$ cat config.mk
export PLATFORM = ihp-sg13g2
export DESIGN_NAME = dcache_miss_ctrl
export DESIGN_NICKNAME = d
export VERILOG_FILES = /design/src/rtl/dcache_miss_ctrl.sv
export SDC_FILE = /design/constraint.sdc
export NUM_CORES = 1
export LEC_CHECK = 0
export BUFFER_PORTS_ARGS = -buffer_cell sg13g2_buf_1
export CORE_AREA = 24 24 190 317
export CTS_CLUSTER_DIAMETER = 200
export DETAILED_ROUTE_END_ITERATION = 10
export DIE_AREA = 0 0 214 341
export PLACE_DENSITY = 0.74
export SYNTH_ARGS = -nofsm -noshare
export SYNTH_HDL_FRONTEND = slang
export SYNTH_SLANG_ARGS = --single-unit
export TNS_END_PERCENT = 1
$ cat constraint.sdc
create_clock -name clock -period 1.4 [get_ports clock]
set_input_delay 0 -clock clock [delete_from_list [all_inputs] [get_ports clock]]
set_output_delay 0 -clock clock [all_outputs]
set_load 0.02 [all_outputs]
$ cat src/rtl/dcache_miss_ctrl.sv
// rtl/dcache_miss_ctrl.sv - dcache miss handler: victim writeback, block fetch, array fill
module dcache_miss_ctrl #(
    parameter int TAG_W   = 7,
    parameter int INDEX_W = 3,
    parameter int BLOCK_W = 64,
    parameter int ADDR_W  = 64
) (
    input  logic               clock,
    input  logic               reset,
    input  logic               miss_valid,
    output logic               miss_ready,
    input  logic               miss_is_store,
    input  logic [TAG_W-1:0]   miss_tag,
    input  logic [INDEX_W-1:0] miss_index,
    input  logic [BLOCK_W-1:0] miss_store_data,
    input  logic               victim_dirty,
    input  logic [TAG_W-1:0]   victim_tag,
    input  logic [BLOCK_W-1:0] victim_data,
    output logic               fill_en,
    output logic [TAG_W-1:0]   fill_tag,
    output logic [INDEX_W-1:0] fill_index,
    output logic [BLOCK_W-1:0] fill_data,
    output logic               fill_dirty,
    output logic               done_valid,
    output logic [BLOCK_W-1:0] done_data,
    output logic [1:0]         proc2mem_command,
    output logic [ADDR_W-1:0]  proc2mem_addr,
    output logic [BLOCK_W-1:0] proc2mem_data,
    input  logic [3:0]         mem2proc_response,
    input  logic [BLOCK_W-1:0] mem2proc_data,
    input  logic [3:0]         mem2proc_tag
);

    localparam int PAD_W = ADDR_W - TAG_W - INDEX_W - 3;

    localparam logic [1:0] CMD_NONE  = 2'd0;
    localparam logic [1:0] CMD_LOAD  = 2'd1;
    localparam logic [1:0] CMD_STORE = 2'd2;

    typedef enum logic [2:0] {
        S_IDLE  = 3'd0,
        S_WB    = 3'd1,
        S_FETCH = 3'd2,
        S_WAIT  = 3'd3,
        S_FILL  = 3'd4
    } state_t;

    state_t state_q, state_d;

    logic               is_store_q;
    logic [TAG_W-1:0]   tag_q;
    logic [INDEX_W-1:0] index_q;
    logic [BLOCK_W-1:0] store_data_q;
    logic [TAG_W-1:0]   vtag_q;
    logic [BLOCK_W-1:0] vdata_q;
    logic [3:0]         pend_tag_q;
    logic [BLOCK_W-1:0] fetch_data_q;

    logic accept;
    logic mem_accepted;
    logic ret_match;

    assign accept       = (state_q == S_IDLE) && miss_valid;
    assign mem_accepted = (mem2proc_response != 4'd0);
    assign ret_match    = (mem2proc_tag != 4'd0) && (mem2proc_tag == pend_tag_q);

    // State register; reset drops any in-flight transaction on the spot
    always_ff @(posedge clock or negedge reset) begin
        if (!reset) begin
            state_q <= S_IDLE;
        end else begin
            state_q <= state_d;
        end
    end

    // Next-state: writeback always precedes fetch; store misses never fetch
    always_comb begin
        state_d = state_q;
        case (state_q)
            S_IDLE: begin
                if (miss_valid) begin
                    if (victim_dirty)       state_d = S_WB;
                    else if (miss_is_store) state_d = S_FILL;
                    else                    state_d = S_FETCH;
                end
            end
            S_WB: begin
                if (mem_accepted) state_d = is_store_q ? S_FILL : S_FETCH;
            end
            S_FETCH: begin
                if (mem_accepted) state_d = S_WAIT;
            end
            S_WAIT: begin
                if (ret_match) state_d = S_FILL;
            end
            S_FILL:  state_d = S_IDLE;
            default: state_d = S_IDLE;
        endcase
    end

    // Transaction context: captured once at acceptance, tag/data from the memory bus
    always_ff @(posedge clock or negedge reset) begin
        if (!reset) begin
            is_store_q   <= 1'b0;
            tag_q        <= '0;
            index_q      <= '0;
            store_data_q <= '0;
            vtag_q       <= '0;
            vdata_q      <= '0;
            pend_tag_q   <= '0;
            fetch_data_q <= '0;
        end else begin
            if (state_q == S_IDLE) begin
                pend_tag_q <= '0;
            end
            if (accept) begin
                is_store_q   <= miss_is_store;
                tag_q        <= miss_tag;
                index_q      <= miss_index;
                store_data_q <= miss_store_data;
                vtag_q       <= victim_tag;
                vdata_q      <= victim_data;
            end
            if ((state_q == S_FETCH) && mem_accepted) begin
                pend_tag_q <= mem2proc_response;
            end
            if ((state_q == S_WAIT) && ret_match) begin
                fetch_data_q <= mem2proc_data;
            end
        end
    end

    // Outputs decoded from state; every field is zero outside the state that owns it
    always_comb begin
        miss_ready       = 1'b0;
        fill_en          = 1'b0;
        fill_tag         = '0;
        fill_index       = '0;
        fill_data        = '0;
        fill_dirty       = 1'b0;
        done_valid       = 1'b0;
        done_data        = '0;
        proc2mem_command = CMD_NONE;
        proc2mem_addr    = '0;
        proc2mem_data    = '0;
        case (state_q)
            S_IDLE: begin
                miss_ready = 1'b1;
            end
            S_WB: begin
                proc2mem_command = CMD_STORE;
                proc2mem_addr    = {{PAD_W{1'b0}}, vtag_q, index_q, 3'b000};
                proc2mem_data    = vdata_q;
            end
            S_FETCH: begin
                proc2mem_command = CMD_LOAD;
                proc2mem_addr    = {{PAD_W{1'b0}}, tag_q, index_q, 3'b000};
            end
            S_FILL: begin
                fill_en    = 1'b1;
                fill_tag   = tag_q;
                fill_index = index_q;
                fill_data  = is_store_q ? store_data_q : fetch_data_q;
                fill_dirty = is_store_q;
                done_valid = 1'b1;
                done_data  = is_store_q ? '0 : fetch_data_q;
            end
            default: begin
            end
        endcase
    end

endmodule

# Word level (Yosys, flattened, before mapping)
# Index checks and enable logic that the tools add are counted.
# word_totals
inputBits	222
output_inout_bits	272
reg_bits	217
# classes
reduce_logical	9
n_eq_ne	9
n_mux	22
# op_table
op	n
two-way mux 64 bit	5
one-hot mux 13 bit (2 select lines)	1
two-way mux 3 bit	8
one-hot mux 3 bit (4 select lines)	1
two-way mux 4 bit	2
inequality test 2 bit, second input constant	4
nonzero test 4 bit	2
two-way mux 7 bit	1
equality test 3 x 2 -> 1 bit, second input constant	2
equality test 4 bit	1
logical AND 1 bit	4
one-hot mux 2 bit (2 select lines)	1
AND reduction 4 bit	1
equality test 3 x 1 -> 1 bit, second input constant	1
equality test 3 bit, second input constant	1
logical NOT 3 bit	1
two-way mux 1 bit	3
nonzero test 2 bit	1

# Depth between registers and ports, before layout
# Gate-level depths: netlist (run 1).
# logic_depth
word_depth	4
depth_mapped	8

# Worst setup path before layout (run 1)
# Ideal clock, no wire load.
# synth_path
kind	reg2reg
start	reg state_q[0]
end	reg fetch_data_q[28]
t_required_ns	1.278
slack_ns	0.250
n_path_buf	4
setup_ns	0.122
t_arrival_ns	1.029
synth_period_minus_slack_ns	1.150
path_stages_with_launch	9
path_cell_list	dfrbpq_1 buf_16 inv_4 nor4_2 and3_1 buf_8 buf_16 buf_16 mux2_1
# synth_between
elab_chain_cells	2
# synth_rtl
element	line	rtl
start: declaration	48	state_t state_q, state_d;
start signal: assignment	72	state_q <= state_d;
equality test 3 x 2 -> 1 bit	127	if ((state_q == S_WAIT) && ret_match) begin
logical AND 1 bit	127	
end signal: assignment	128	fetch_data_q <= mem2proc_data;
end: declaration	57	logic [BLOCK_W-1:0] fetch_data_q;
# No other way between the ends.
# A chain may end at the register's enable or synchronous reset.

# Worst setup path after layout (run 1)
# layout_path
start	reg state_q[2]
end	out fill_data[16]
# layout_between
elab_chain_cells	2
# layout_rtl
element	line	rtl
equality test 3 bit	146	case (state_q)
two-way mux 64 bit	146	
end: declaration	22	output logic [BLOCK_W-1:0] fill_data,
# No other way between the ends.

==> results of run 1 <==
[stage by stage]
step                power [mW]  worst slack [ns]  area [µm²]  instances  TNS [ns]
detailed placement        21.0            0.0324       23100       1483         0
global route              28.4           -0.0511       28600       1737    -0.623
global placement          20.9            0.0745       23100       1482         0
floorplan                 18.7             0.250       19800       1013         0
CTS                       26.8           -0.0318       28200       1731    -0.291
finish                    27.3            0.0768       28600       1737         0
[final cells by class]
| class | count | area (µm²) | area share (%) |
|---|---|---|---|
| Tie cell | 54 | 392 | 1.37 |
| Multi-Input combinational cell | 608 | 7430 | 26.0 |
| Inverter | 12 | 74.4 | 0.260 |
| Sequential cell | 217 | 10600 | 37.2 |
| Timing Repair Buffer | 811 | 8550 | 29.8 |
| Clock inverter | 1 | 5.44 | 0.0190 |
| Clock buffer | 34 | 1540 | 5.39 |
[logic make-up after synthesis]
kind of cell           synth area share [%]
AO/OA/AOI/OAI                          4.55
XOR/XNOR                              0.224
buffers and inverters                  7.17
flip-flops                             54.7
multiplexers                           19.7
other                                0.0373
AND/OR/NAND/NOR                        13.7
[sequential cells by signal, indices dropped and copies added, names as in the netlist]
register	count
fetch_data_q	64
store_data_q	64
vdata_q	64
tag_q	7
vtag_q	7
pend_tag_q	4
index_q	3
state_q	3
is_store_q	1
[where the power goes]
part | internal, mW | switching [mW] | total (mW)
clock network | 3.53 | 1.80 | 5.33
registers | 12.6 | 1.32 | 13.9
logic | 4.19 | 3.88 | 8.07
total | 20.3 | 7.00 | 27.3
[synthesized netlist by cell type (all sizes together)]
master / number / area [µm²]
mux2: 210 / 3820
a221oi: 2 / 29.0
and3: 1 / 12.7
inv: 12 / 70.8
or3: 1 / 12.7
nand3b: 1 / 12.7
or4: 1 / 14.5
nand2: 5 / 36.3
nor2: 72 / 526
a21o: 2 / 25.4
nand2b: 1 / 9.07
nor2b: 4 / 36.3
dfrbpq: 217 / 10600
buf: 122 / 1320
o21ai: 11 / 99.8
nand3: 2 / 18.1
xor2: 3 / 43.5
nor4: 4 / 65.3
and2: 206 / 1870
a22oi: 13 / 141
tielo: 1 / 7.26
a21oi: 65 / 590
or2: 1 / 9.07
nor3: 3 / 34.5
[path summary, 6_finish.rpt]
| path | start | to | depth (start not counted) |
|---|---|---|---|
| max reg2reg | pend_tag_q[1] | fetch_data_q[48] | 6 |
| min in group asynchronous | reset | vtag_q[0] | 2 |
| min reg2reg | store_data_q[58] | store_data_q[58] | 1 |
| max | state_q[2] | fill_data[16] | 8 |
| min | mem2proc_response[1] | pend_tag_q[1] | 3 |
| max in group asynchronous | reset | vdata_q[7] | 5 |
[worst register-to-register path, stage delays in order (launching register included)]
cell      delay (ns)
dfrbpq_1        0.19
or2_1           0.12
o21ai_1         0.16
and3_1          0.24
buf_8           0.12
buf_2           0.14
mux2_1          0.20
[layer usage]
layer   part of all wire (%)  vias up  wire length (µm)  track usage, %
Metal1                     -     4842                 -               -
Metal2                    52     4844             32600            27.7
Metal3                    43      412             27200            16.5
Metal4                   5.1        6              3200           0.796
Metal5                  0.10        -                65               0
[repair_timing]
| action | CTS | global route |
|---|---|---|
| hold buffers | 213 | 0 |
| setup endpoints to repair | 180 | 173 |
| hold endpoints to repair | 213 | 0 |
| setup buffers | 0 | 6 |
| gates resized for setup | 16 | 100 |
| pin swaps | 0 | 1 |
==> summary.md, run 1 <==
| Metric | Value |
|---|---|
| Status | `completed` |
| Post-Syn Area | `19,400 µm²` |
| CP peak stage delay | `0.22 ns` |
| Core area | `47,600 µm²` |
| Die area | `73,000 µm²` |
| Post-synthesis sequential area ratio | `54.7%` |
| Share of layout cells above drive strength 1 | `11.3%` |
| Top Ports | `494` |
| Most common cell after layout, fill and taps aside | `buf_1` |
| Post-route ant nets | `0` |
| WL final | `63.0 mm` |
| Clk slew on worst S/H paths | `0.02 ns` |
| Worst Max-Slew Pin Slew | `0.391 ns` |
| Max-cap violations | `0` |
| Most frequent cells in the layout | `463 x buf_1, 214 x dfrbpq_1, 213 x dlygate4sd3_1, 205 x mux2_1, 198 x and2_1` |
| Final Max Slew Viols | `0` |
| Number of inserted diodes | `0` |
| Initial Utilization | `40.9%` |
| CTS tree | `built` |
| Slowest-stage cell, CP | `dfrbpq_2` |
| Nets | `1,959` |
| Clock skew | `0.00920 ns` |
| Port buffer count | `439` |
| Clock sink count | `217` |
| Fmax | `756 MHz` |
| Reg2reg setup slack | `0.11 ns` |
| Synthesis Warnings | `1` |
| Startpoint types | `flop` |
| Gate count of the mapped netlist | `960` |
| Max clock buf depth | `3` |
| Pre-Repair DR Iteration Count | `5` |
| DR WL/cell | `36.3 µm` |
| Buf/Inv on CP | `6` |
| Maximum VDD drop | `0.0115 V` |
| Leakage | `1490 nW` |
| H-tree depth | `2` |
| Gr usage total | `11.0%` |
| Vias in the first global route | `10,300` |
| Placer Congestion | `0.626` |
| Largest net degree at the start of global routing | `9` |
| Post-Syn Area per Cell | `20.2 µm²` |
| Power Density | `954 nW/µm²` |
| Worst-Skew Late Latency | `0.25 ns` |
| Max-fanout violation count | `0` |
| Endpoints failing setup | `0` |
| Slew margin rel. | `84.4%` |
| P&R area growth vs syn | `47.3%` |
| First-pass GRT wire length | `88.1 mm` |
| Crit Path Max Fanout | `8` |
| Synth Register Bits | `217` |
| N_taps | `0` |
| Setup CP Type | `reg -> out` |
| Cts bufs inserted | `33` |
| Vias/cell | `5.82` |
| Worst setup EP type | `primary output` |
| Unique masters post-synth | `33` |
| Post-DP HPWL | `45.4 mm` |
| FILL cells | `2,148` |
| CP top delay family | `buffers and inverters` |
| RSZ-0062 raised after global routing | `yes` |
| Root Buffer Master | `buf_16` |
| Initial drt markers | `696` |
| Chip width | `214 µm` |
| Fin crit period | `1.32 ns` |
| DRC violations left | `0` |
| Tightest hold margin | `0.0285 ns` |
| CP Cell Sequence | `buf_8 -> nand2_2 -> buf_4 -> buf_4 -> buf_2 -> buf_2 -> nor2_1 -> buf_1` |
| Grt ovf | `0` |
| Hold crit path type | `in -> reg` |
| Vias | `10,100` |
| Final hold violation count | `0` |
| Core Rows | `76` |
| Fin crit share | `94.5%` |
| Worst path required time | `1.40 ns` |
| Final core occ | `60.2%` |
| Die Span Y | `341 µm` |
| Initial antenna violation count | `0` |
| CP arrival | `1.32 ns` |
No activity file was read; power rests on OpenSTA's default activity.
==> inputs of run 2 (changes only) <==
- ABC_AREA: not set -> 1
==> run 2 against run 1 <==
  * Flip-flop and latch count did not move
  * First-iteration DRC count rose by 1.0%
  * Final cell count increased by 8.6%
  * Clock power barely moved
  * Non-clock buffer count shrank 4
  * Critical endpoint is now fill_data[5]
  * Largest power group unchanged
==> summary.md, run 2 <==
| Metric | Value |
|---|---|
| Status | `completed (unchanged)` |
| Port buffer count | `439 (unchanged)` |
| Most frequent cell after synthesis | `dfrbpq_1 (unchanged)` |
| Synth Register Bits | `217 (unchanged)` |
| RSZ-0062 raised after global routing | `yes (unchanged)` |
| N_taps | `0 (unchanged)` |
| Post-Syn Area | `19,500 µm² (was 19,400 µm²)` |
| Top post-synthesis cells by area | `dfrbpq_1 55%, mux2_1 6.6%, nor2_1 5.6% (was dfrbpq_1 55%, mux2_1 19%, and2_1 9.6%)` |
| Die Span Y | `341 µm (unchanged)` |
| Endpoints failing setup | `0 (unchanged)` |
| Top flop regs | `fetch_data_q x64, store_data_q x64, vdata_q x64 (unchanged)` |
| Switch share | `27.0% (was 25.6%)` |
| Clock sink count | `217 (unchanged)` |
| Fin crit share | `93.8% (was 94.5%)` |
| H-tree depth | `2 (unchanged)` |
| DRT Metal2 WL | `31.8 mm (was 32.6 mm)` |
| Max-fanout violation count | `0 (unchanged)` |
| Combinational Power Share | `29.4% (was 29.5%)` |
| Initial drt markers | `703 (was 696)` |
| Flop pwr share | `49.8% (was 51.0%)` |
| Post-Syn Area per Cell | `17.5 µm² (was 20.2 µm²)` |
| Die area | `73,000 µm² (unchanged)` |
| Clk pwr share | `20.8% (was 19.5%)` |
| Final Max Slew Viols | `0 (unchanged)` |
| P&R area growth vs syn | `44.4% (was 47.3%)` |
| Power Density | `911 nW/µm² (was 954 nW/µm²)` |
| Share of layout cells above drive strength 1 | `11.9% (was 11.3%)` |
| CTS tree | `built (unchanged)` |
| Gate count of the mapped netlist | `1,111 (was 960)` |
| Largest net degree at the start of global routing | `9 (unchanged)` |
| Synth top area share | `54.6% (was 54.7%)` |
| Vias in the first global route | `10,900 (was 10,300)` |
| Initial Utilization | `40.9% (about the same)` |
| Synth Flop Type | `dfrbpq_1 (unchanged)` |
| Placer Congestion | `0.629 (was 0.626)` |
| Max-cap violations | `0 (unchanged)` |
| Clock skew | `0.00678 ns (was 0.00920 ns)` |
| Crit Path Max Fanout | `7 (was 8)` |
| Synthesis Warnings | `1 (unchanged)` |
| Core Rows | `76 (unchanged)` |
| FILL cells | `2,222 (was 2,148)` |
| Unique masters post-synth | `26 (was 33)` |
| Root Buffer Master | `buf_16 (unchanged)` |
| Grt ovf | `0 (unchanged)` |
| Fmax | `761 MHz (was 756 MHz)` |
| Worst Max-Slew Pin Slew | `0.340 ns (was 0.391 ns)` |
| Total negative slack | `0 ns (unchanged)` |
| Gr usage total | `10.6% (was 11.0%)` |
| Startpoint types | `flop (unchanged)` |
| Yosys top cell by area | `dfrbpq_1 (unchanged)` |
| Vias | `10,600 (was 10,100)` |
| Final hold violation count | `0 (unchanged)` |
| Vias/cell | `5.62 (was 5.82)` |
| PnR Total Power | `25.6 mW (was 27.3 mW)` |
| Post-route ant nets | `0 (unchanged)` |
| Post-synthesis sequential area ratio | `54.6% (was 54.7%)` |
| Most frequent cells in the layout | `483 x buf_1, 215 x dfrbpq_1, 214 x dlygate4sd3_1, 149 x inv_1, 144 x nor2_1 (was 463 x buf_1, 214 x dfrbpq_1, 213 x dlygate4sd3_1, 205 x mux2_1, 198 x and2_1)` |
| Layout Cell Area excl Fill | `28,100 µm² (was 28,600 µm²)` |
| Leakage | `1500 nW (was 1490 nW)` |
| Clk slew on worst S/H paths | `0.03 ns (was 0.02 ns)` |
| DR WL/cell | `32.5 µm (was 36.3 µm)` |
| CP arrival | `1.31 ns (was 1.32 ns)` |
| Worst path required time | `1.40 ns (about the same)` |
| Tightest hold margin | `0.0640 ns (was 0.0285 ns)` |
| Nets | `2,108 (was 1,959)` |
| Cts bufs inserted | `33 (unchanged)` |
| Slew margin rel. | `86.4% (was 84.4%)` |
| Pre-CTS WS | `0.141 ns (was 0.0324 ns)` |
| Cell Area, Placed | `22,600 µm² (was 23,100 µm²)` |
| Max clock buf depth | `3 (unchanged)` |
| Pint | `18.7 mW (was 20.3 mW)` |
| Setup ws final | `0.0862 ns (was 0.0768 ns)` |
| Worst-Skew Late Latency | `0.25 ns (about the same)` |
| First-pass GRT wire length | `86.6 mm (was 88.1 mm)` |
| Chip width | `214 µm (unchanged)` |
| Routed wl Metal4 | `3.56 mm (was 3.20 mm)` |
| WL Metal3 | `26.0 mm (was 27.2 mm)` |
| Setup CP Type | `reg -> out (unchanged)` |
| Maximum VDD drop | `0.0132 V (was 0.0115 V)` |
| Most common cell after layout, fill and taps aside | `buf_1 (unchanged)` |
| Core area | `47,600 µm² (unchanged)` |
| Hold crit path type | `in -> async (was in -> reg)` |
| Fin crit period | `1.31 ns (was 1.32 ns)` |
| WL final | `61.3 mm (was 63.0 mm)` |
| Initial antenna violation count | `0 (unchanged)` |
| Pre-Repair DR Iteration Count | `5 (unchanged)` |
| DRC violations left | `0 (unchanged)` |
| Worst setup EP type | `primary output (unchanged)` |
| Post-DP HPWL | `43.4 mm (was 45.4 mm)` |
| Top Ports | `494 (unchanged)` |
| Net Sw Power | `6.92 mW (was 7.00 mW)` |
| Synth cell count leaders | `217 x dfrbpq_1, 149 x nor2_1, 148 x inv_1 (was 217 x dfrbpq_1, 206 x and2_1, 205 x mux2_1)` |
| Number of inserted diodes | `0 (unchanged)` |
run 2: changes by cell type in the layout (fill, tap and decap cells not counted), sizes merged, moves of 4 or more:
cell / change
nand2: +99
nand3: +4
o21ai: +78
nor2: +140
buf: -5
inv: +140
mux2: -139
and2: -206
a21o: +62
a22oi: -13
run 2: metrics by stage:
| step | cells | utilization (%) |
|---|---|---|
| final | 1886 | 59.0 |
| after global routing | 1886 | 59.0 |
| after CTS | 1884 | 58.4 |
| after detailed placement | 1634 | 47.6 |
| after global placement | 1634 | 47.6 |
| after floorplan | 1164 | - |
run 2: worst paths after layout:
check	start	endpoint	slack (ns)	cells past startpoint
setup / recovery	state_q[1]	fill_data[5]	0.09	10
min in group clock	miss_valid	state_q[2]	0.09	5
hold reg to reg	fetch_data_q[34]	fetch_data_q[34]	0.29	2
max in group asynchronous	reset	store_data_q[48]	0.80	4
setup reg to reg	state_q[1]	vdata_q[54]	0.12	8
hold / removal	reset	vtag_q[2]	0.06	2
run 2: power by group through the flow:
stage	combinational [mW]	sequential, mW	clock, mW
6_report	7.52	12.7	5.32
5_1_grt	8.15	12.9	5.59
4_1_cts	7.01	12.7	5.36
3_5_place_dp	6.53	12.7	0
3_3_place_gp	6.40	12.7	0
2_1_floorplan	4.99	12.5	0
run 2: final cells by class:
cell class / count / area, µm² / share of cell area, %
Sequential cell: 217 / 10600 / 37.9
Timing Repair Buffer: 807 / 8450 / 30.1
Multi-Input combinational cell: 621 / 6220 / 22.2
Clock buffer: 34 / 1540 / 5.49
Inverter: 152 / 842 / 3.00
Tie cell: 54 / 392 / 1.40
Clock inverter: 1 / 5.44 / 0.0194
run 2: what timing repair did:
action                     4_1_cts  5_1_grt
pin swaps                        0        3
hold endpoints to repair       214        0
setup buffers                    1        2
gates resized for setup         30       71
setup endpoints to repair      110      151
hold buffers                   214        0
run 2: cells by family after synthesis:
kind of cell / after synthesis / synth area share, %
other: 1 / 0.0373
buffers and inverters: 272 / 13.5
and+or+nand+nor: 329 / 13.7
AOI/OAI and AO/OA: 219 / 11.4
DFF: 217 / 54.6
muxes: 71 / 6.62
xor gates and xnor gates: 2 / 0.149
run 2: per-layer routing:
| layer | GRT usage (%) | part of all wire [%] | vias to the layer above |
|---|---|---|---|
| Metal5 | 0 | 0.0016 | - |
| Metal4 | 0.623 | 5.8 | 2 |
| Metal3 | 15.7 | 42 | 464 |
| Metal2 | 27.3 | 52 | 5014 |
| Metal1 | - | - | 5120 |
run 2: critical path, stage by stage, from the launching register on:
cell      delay, ns
dfrbpq_2       0.21
nor2_2         0.09
nand2_2        0.08
inv_2          0.05
nand2_2        0.06
buf_8          0.10
buf_4          0.10
buf_2          0.10
nor2_2         0.08
a21o_1         0.09
buf_2          0.10
==> inputs of run 3 (changes only) <==
--- a/config.mk
+++ b/config.mk
@@ -17,2 +17 @@
 export SYNTH_SLANG_ARGS = --single-unit
-export TNS_END_PERCENT = 1
==> constraint.sdc (replaced) <==
create_clock -name clock -period 1.4 [get_ports clock]
set_input_delay 0.28 -clock clock [delete_from_list [all_inputs] [get_ports clock]]
set_output_delay 0.28 -clock clock [all_outputs]
set_load 0.02 [all_outputs]
==> run 3 against run 2 <==
  * The run now ends with setup timing unresolved
  * Non-clock buffer count decreased by 162
  * Clock power about the same
  * Global-route usage decreased by 1.3 points
  * Wire length decreased by 6.2%
  * Critical endpoint is now fill_data[58]
==> summary.md, run 3 (synthesized netlist as in run 2, its figures left out) <==
| Metric | Value |
|---|---|
| Placed insts | `1,653 (was 1,634)` |
| CP top delay family | `buffers and inverters (unchanged)` |
| Setup ws final | `-0.175 ns (was 0.0862 ns)` |
| Worst setup EP type | `primary output (unchanged)` |
| Nets | `1,946 (was 2,108)` |
| Net Sw Power | `7.32 mW (was 6.92 mW)` |
| Cts bufs inserted | `33 (unchanged)` |
| Reg2reg setup slack | `-0.02 ns (was 0.12 ns)` |
| Chip width | `214 µm (unchanged)` |
| DRC violations left | `0 (unchanged)` |
| Failing checks | `setup timing` |
| Setup CP Type | `reg -> out (unchanged)` |
| Power Density | `981 nW/µm² (was 911 nW/µm²)` |
| Clock skew | `0.00862 ns (was 0.00678 ns)` |
| Layout Cell Area excl Fill | `28,000 µm² (was 28,100 µm²)` |
| Fin crit period | `1.58 ns (was 1.31 ns)` |
| Vias/cell | `5.63 (was 5.62)` |
| Number of inserted diodes | `0 (unchanged)` |
| Non-filler cells, final | `1,724 (was 1,886)` |
| Most common cell after layout, fill and taps aside | `buf_1 (unchanged)` |
| Worst path required time | `1.12 ns (was 1.40 ns)` |
| Buf/Inv on CP | `5 (unchanged)` |
| Fin crit share | `113% (was 93.8%)` |
| RR Endpoint | `fetch_data_q[30] (was vdata_q[54])` |
| P&R area growth vs syn | `43.7% (was 44.4%)` |
| Initial Utilization | `40.9% (unchanged)` |
| Combinational Power Share | `34.2% (was 29.4%)` |
| WP depth | `10 (unchanged)` |
| Vias | `9,710 (was 10,600)` |
| Top flop regs | `fetch_data_q x64, store_data_q x64, vdata_q x64 (unchanged)` |
| Reg2reg start | `state_q[0] (was state_q[1])` |
| Grt ovf | `0 (unchanged)` |
| Share of layout cells above drive strength 1 | `31.1% (was 11.9%)` |
| CTS Hold Bufs | `0 (was 214)` |
| Slew margin rel. | `89.5% (was 86.4%)` |
| Worst Max-Slew Pin Slew | `0.263 ns (was 0.340 ns)` |
| Pre-CTS WS | `-0.0207 ns (was 0.141 ns)` |
| Max clock buf depth | `3 (unchanged)` |
| First-pass GRT wire length | `75.8 mm (was 86.6 mm)` |
| CP arrival | `1.30 ns (was 1.31 ns)` |
| Die Span Y | `341 µm (unchanged)` |
| Final Max Slew Viols | `0 (unchanged)` |
| Most frequent cells in the layout | `314 x buf_1, 215 x dfrbpq_1, 164 x buf_2, 148 x nor2_2, 148 x inv_1 (was 483 x buf_1, 215 x dfrbpq_1, 214 x dlygate4sd3_1, 149 x inv_1, 144 x nor2_1)` |
| Core Rows | `76 (unchanged)` |
| Clk pwr share | `19.5% (was 20.8%)` |
| Maximum VDD drop | `0.0153 V (was 0.0132 V)` |
| CP peak stage delay | `0.18 ns (was 0.21 ns)` |
| Pre-Repair DR Iteration Count | `5 (unchanged)` |
| Leakage | `1540 nW (was 1500 nW)` |
| Largest net degree at the start of global routing | `9 (unchanged)` |
| FILL cells | `2,246 (was 2,222)` |
| Post-DP HPWL | `43.7 mm (was 43.4 mm)` |
| Core area | `47,600 µm² (unchanged)` |
| WL final | `57.5 mm (was 61.3 mm)` |
| R2R cell count | `12 (was 8)` |
| Die area | `73,000 µm² (unchanged)` |
| Switch share | `26.7% (was 27.0%)` |
| RSZ-0062 raised after global routing | `yes (unchanged)` |
| Top Ports | `494 (unchanged)` |
| Status | `finished, violations left (was completed)` |
| Initial drt markers | `647 (was 703)` |
| Root Buffer Master | `buf_16 (unchanged)` |
| Multi-input gate area | `6550 µm² (was 6220 µm²)` |
| N_taps | `0 (unchanged)` |
| Final hold violation count | `0 (unchanged)` |
| Crit Path Max Fanout | `7 (unchanged)` |
| DR WL/cell | `33.4 µm (was 32.5 µm)` |
| Clock sink count | `217 (unchanged)` |
| Initial antenna violation count | `0 (unchanged)` |
| Clk slew on worst S/H paths | `0.02 ns (was 0.03 ns)` |
| Max-fanout violation count | `0 (unchanged)` |
| CTS tree | `built (unchanged)` |
| Placer Congestion | `0.626 (was 0.629)` |
| Vias in the first global route | `9,582 (was 10,900)` |
| Max-cap violations | `0 (unchanged)` |
| Worst-Skew Late Latency | `0.25 ns (about the same)` |
| Hold crit path type | `in -> reg (was in -> async)` |
| Reg area | `10,600 µm² (unchanged)` |
| Post-route ant nets | `0 (unchanged)` |
| Slowest-stage cell, CP | `dfrbpq_2 (unchanged)` |
| Port buffer count | `439 (unchanged)` |
| H-tree depth | `2 (unchanged)` |
| Startpoint types | `flop (unchanged)` |
| CP Cell Sequence | `nor2_2 -> nand2_2 -> inv_2 -> nand2_2 -> buf_8 -> buf_2 -> buf_8 -> nor2_2 -> a21o_1 -> buf_2 (was nor2_2 -> nand2_2 -> inv_2 -> nand2_2 -> buf_8 -> buf_4 -> buf_2 -> nor2_2 -> a21o_1 -> buf_2)` |
| CP startpoint | `state_q[1] (unchanged)` |
| Crit path capture | `fill_data[58] (was fill_data[5])` |
| Flop pwr share | `46.3% (was 49.8%)` |
| Gr usage total | `9.35% (was 10.6%)` |
| Cell Area, Placed | `23,000 µm² (was 22,600 µm²)` |
| Pint | `20.1 mW (was 18.7 mW)` |
| Endpoints failing setup | `198 (was 0)` |
| Fmax | `635 MHz (was 761 MHz)` |
==> run 3: power groups by stage <==
stage | logic (mW) | registers [mW] | clock network (mW)
floorplan | 4.99 | 12.5 | 0
global placement | 6.66 | 12.7 | 0
detailed placement | 6.80 | 12.7 | 0
CTS | 8.31 | 12.7 | 5.35
global route | 10.1 | 12.9 | 5.60
finish | 9.38 | 12.7 | 5.34
==> run 3: through the flow <==
stage	hold slack [ns]	TNS, ns	utilization (%)	total power, mW
detailed placement	0.294	-0.0475	48.4	19.5
floorplan	0.269	0	-	17.5
CTS	0.165	-16.71	55.5	26.3
global route	0.169	-38.16	58.8	28.5
finish	0.196	-15.76	58.8	27.4
global placement	0.287	0	48.3	19.4
==> run 3: routing by layer <==
layer | routed length [µm] | global-route usage (%) | vias up
Metal1 | - | - | 4807
Metal2 | 30300 | 23.7 | 4528
Metal3 | 24500 | 14.5 | 373
Metal4 | 2720 | 0.144 | 2
Metal5 | 12 | 0 | -
==> run 3: worst register-to-register path, stage by stage, from the launching register on <==
cell,delay (ns)
dfrbpq_2,0.19
buf_1,0.08
buf_2,0.09
nand2_2,0.06
buf_2,0.09
buf_8,0.07
nor2b_2,0.05
nand3_1,0.16
buf_8,0.17
buf_16,0.10
buf_4,0.09
nor2_1,0.09
a21oi_1,0.05
==> run 3: timing repair <==
item	in CTS	in global routing
setup endpoints to repair	206	277
pin swaps	13	19
setup buffers	20	21
gates resized for setup	377	160
==> run 3: cell type report <==
class,instances,area share [%]
sequential,217,38.0
timing repair buffer,645,28.5
multi-input combinational,621,23.4
clock buffer,34,5.52
inverter,152,3.07
tie,54,1.40
clock inverter,1,0.0195
==> run 3: worst min-delay path by stage <==
stage / start / to / cells past startpoint
after detailed placement: vdata_q[24] / vdata_q[24] / 2
after global placement: fetch_data_q[34] / fetch_data_q[34] / 2
after global routing: victim_data[15] / vdata_q[15] / 3
after floorplan: fetch_data_q[33] / fetch_data_q[33] / 2
final: victim_data[45] / vdata_q[45] / 3
after CTS: victim_data[40] / vdata_q[40] / 3
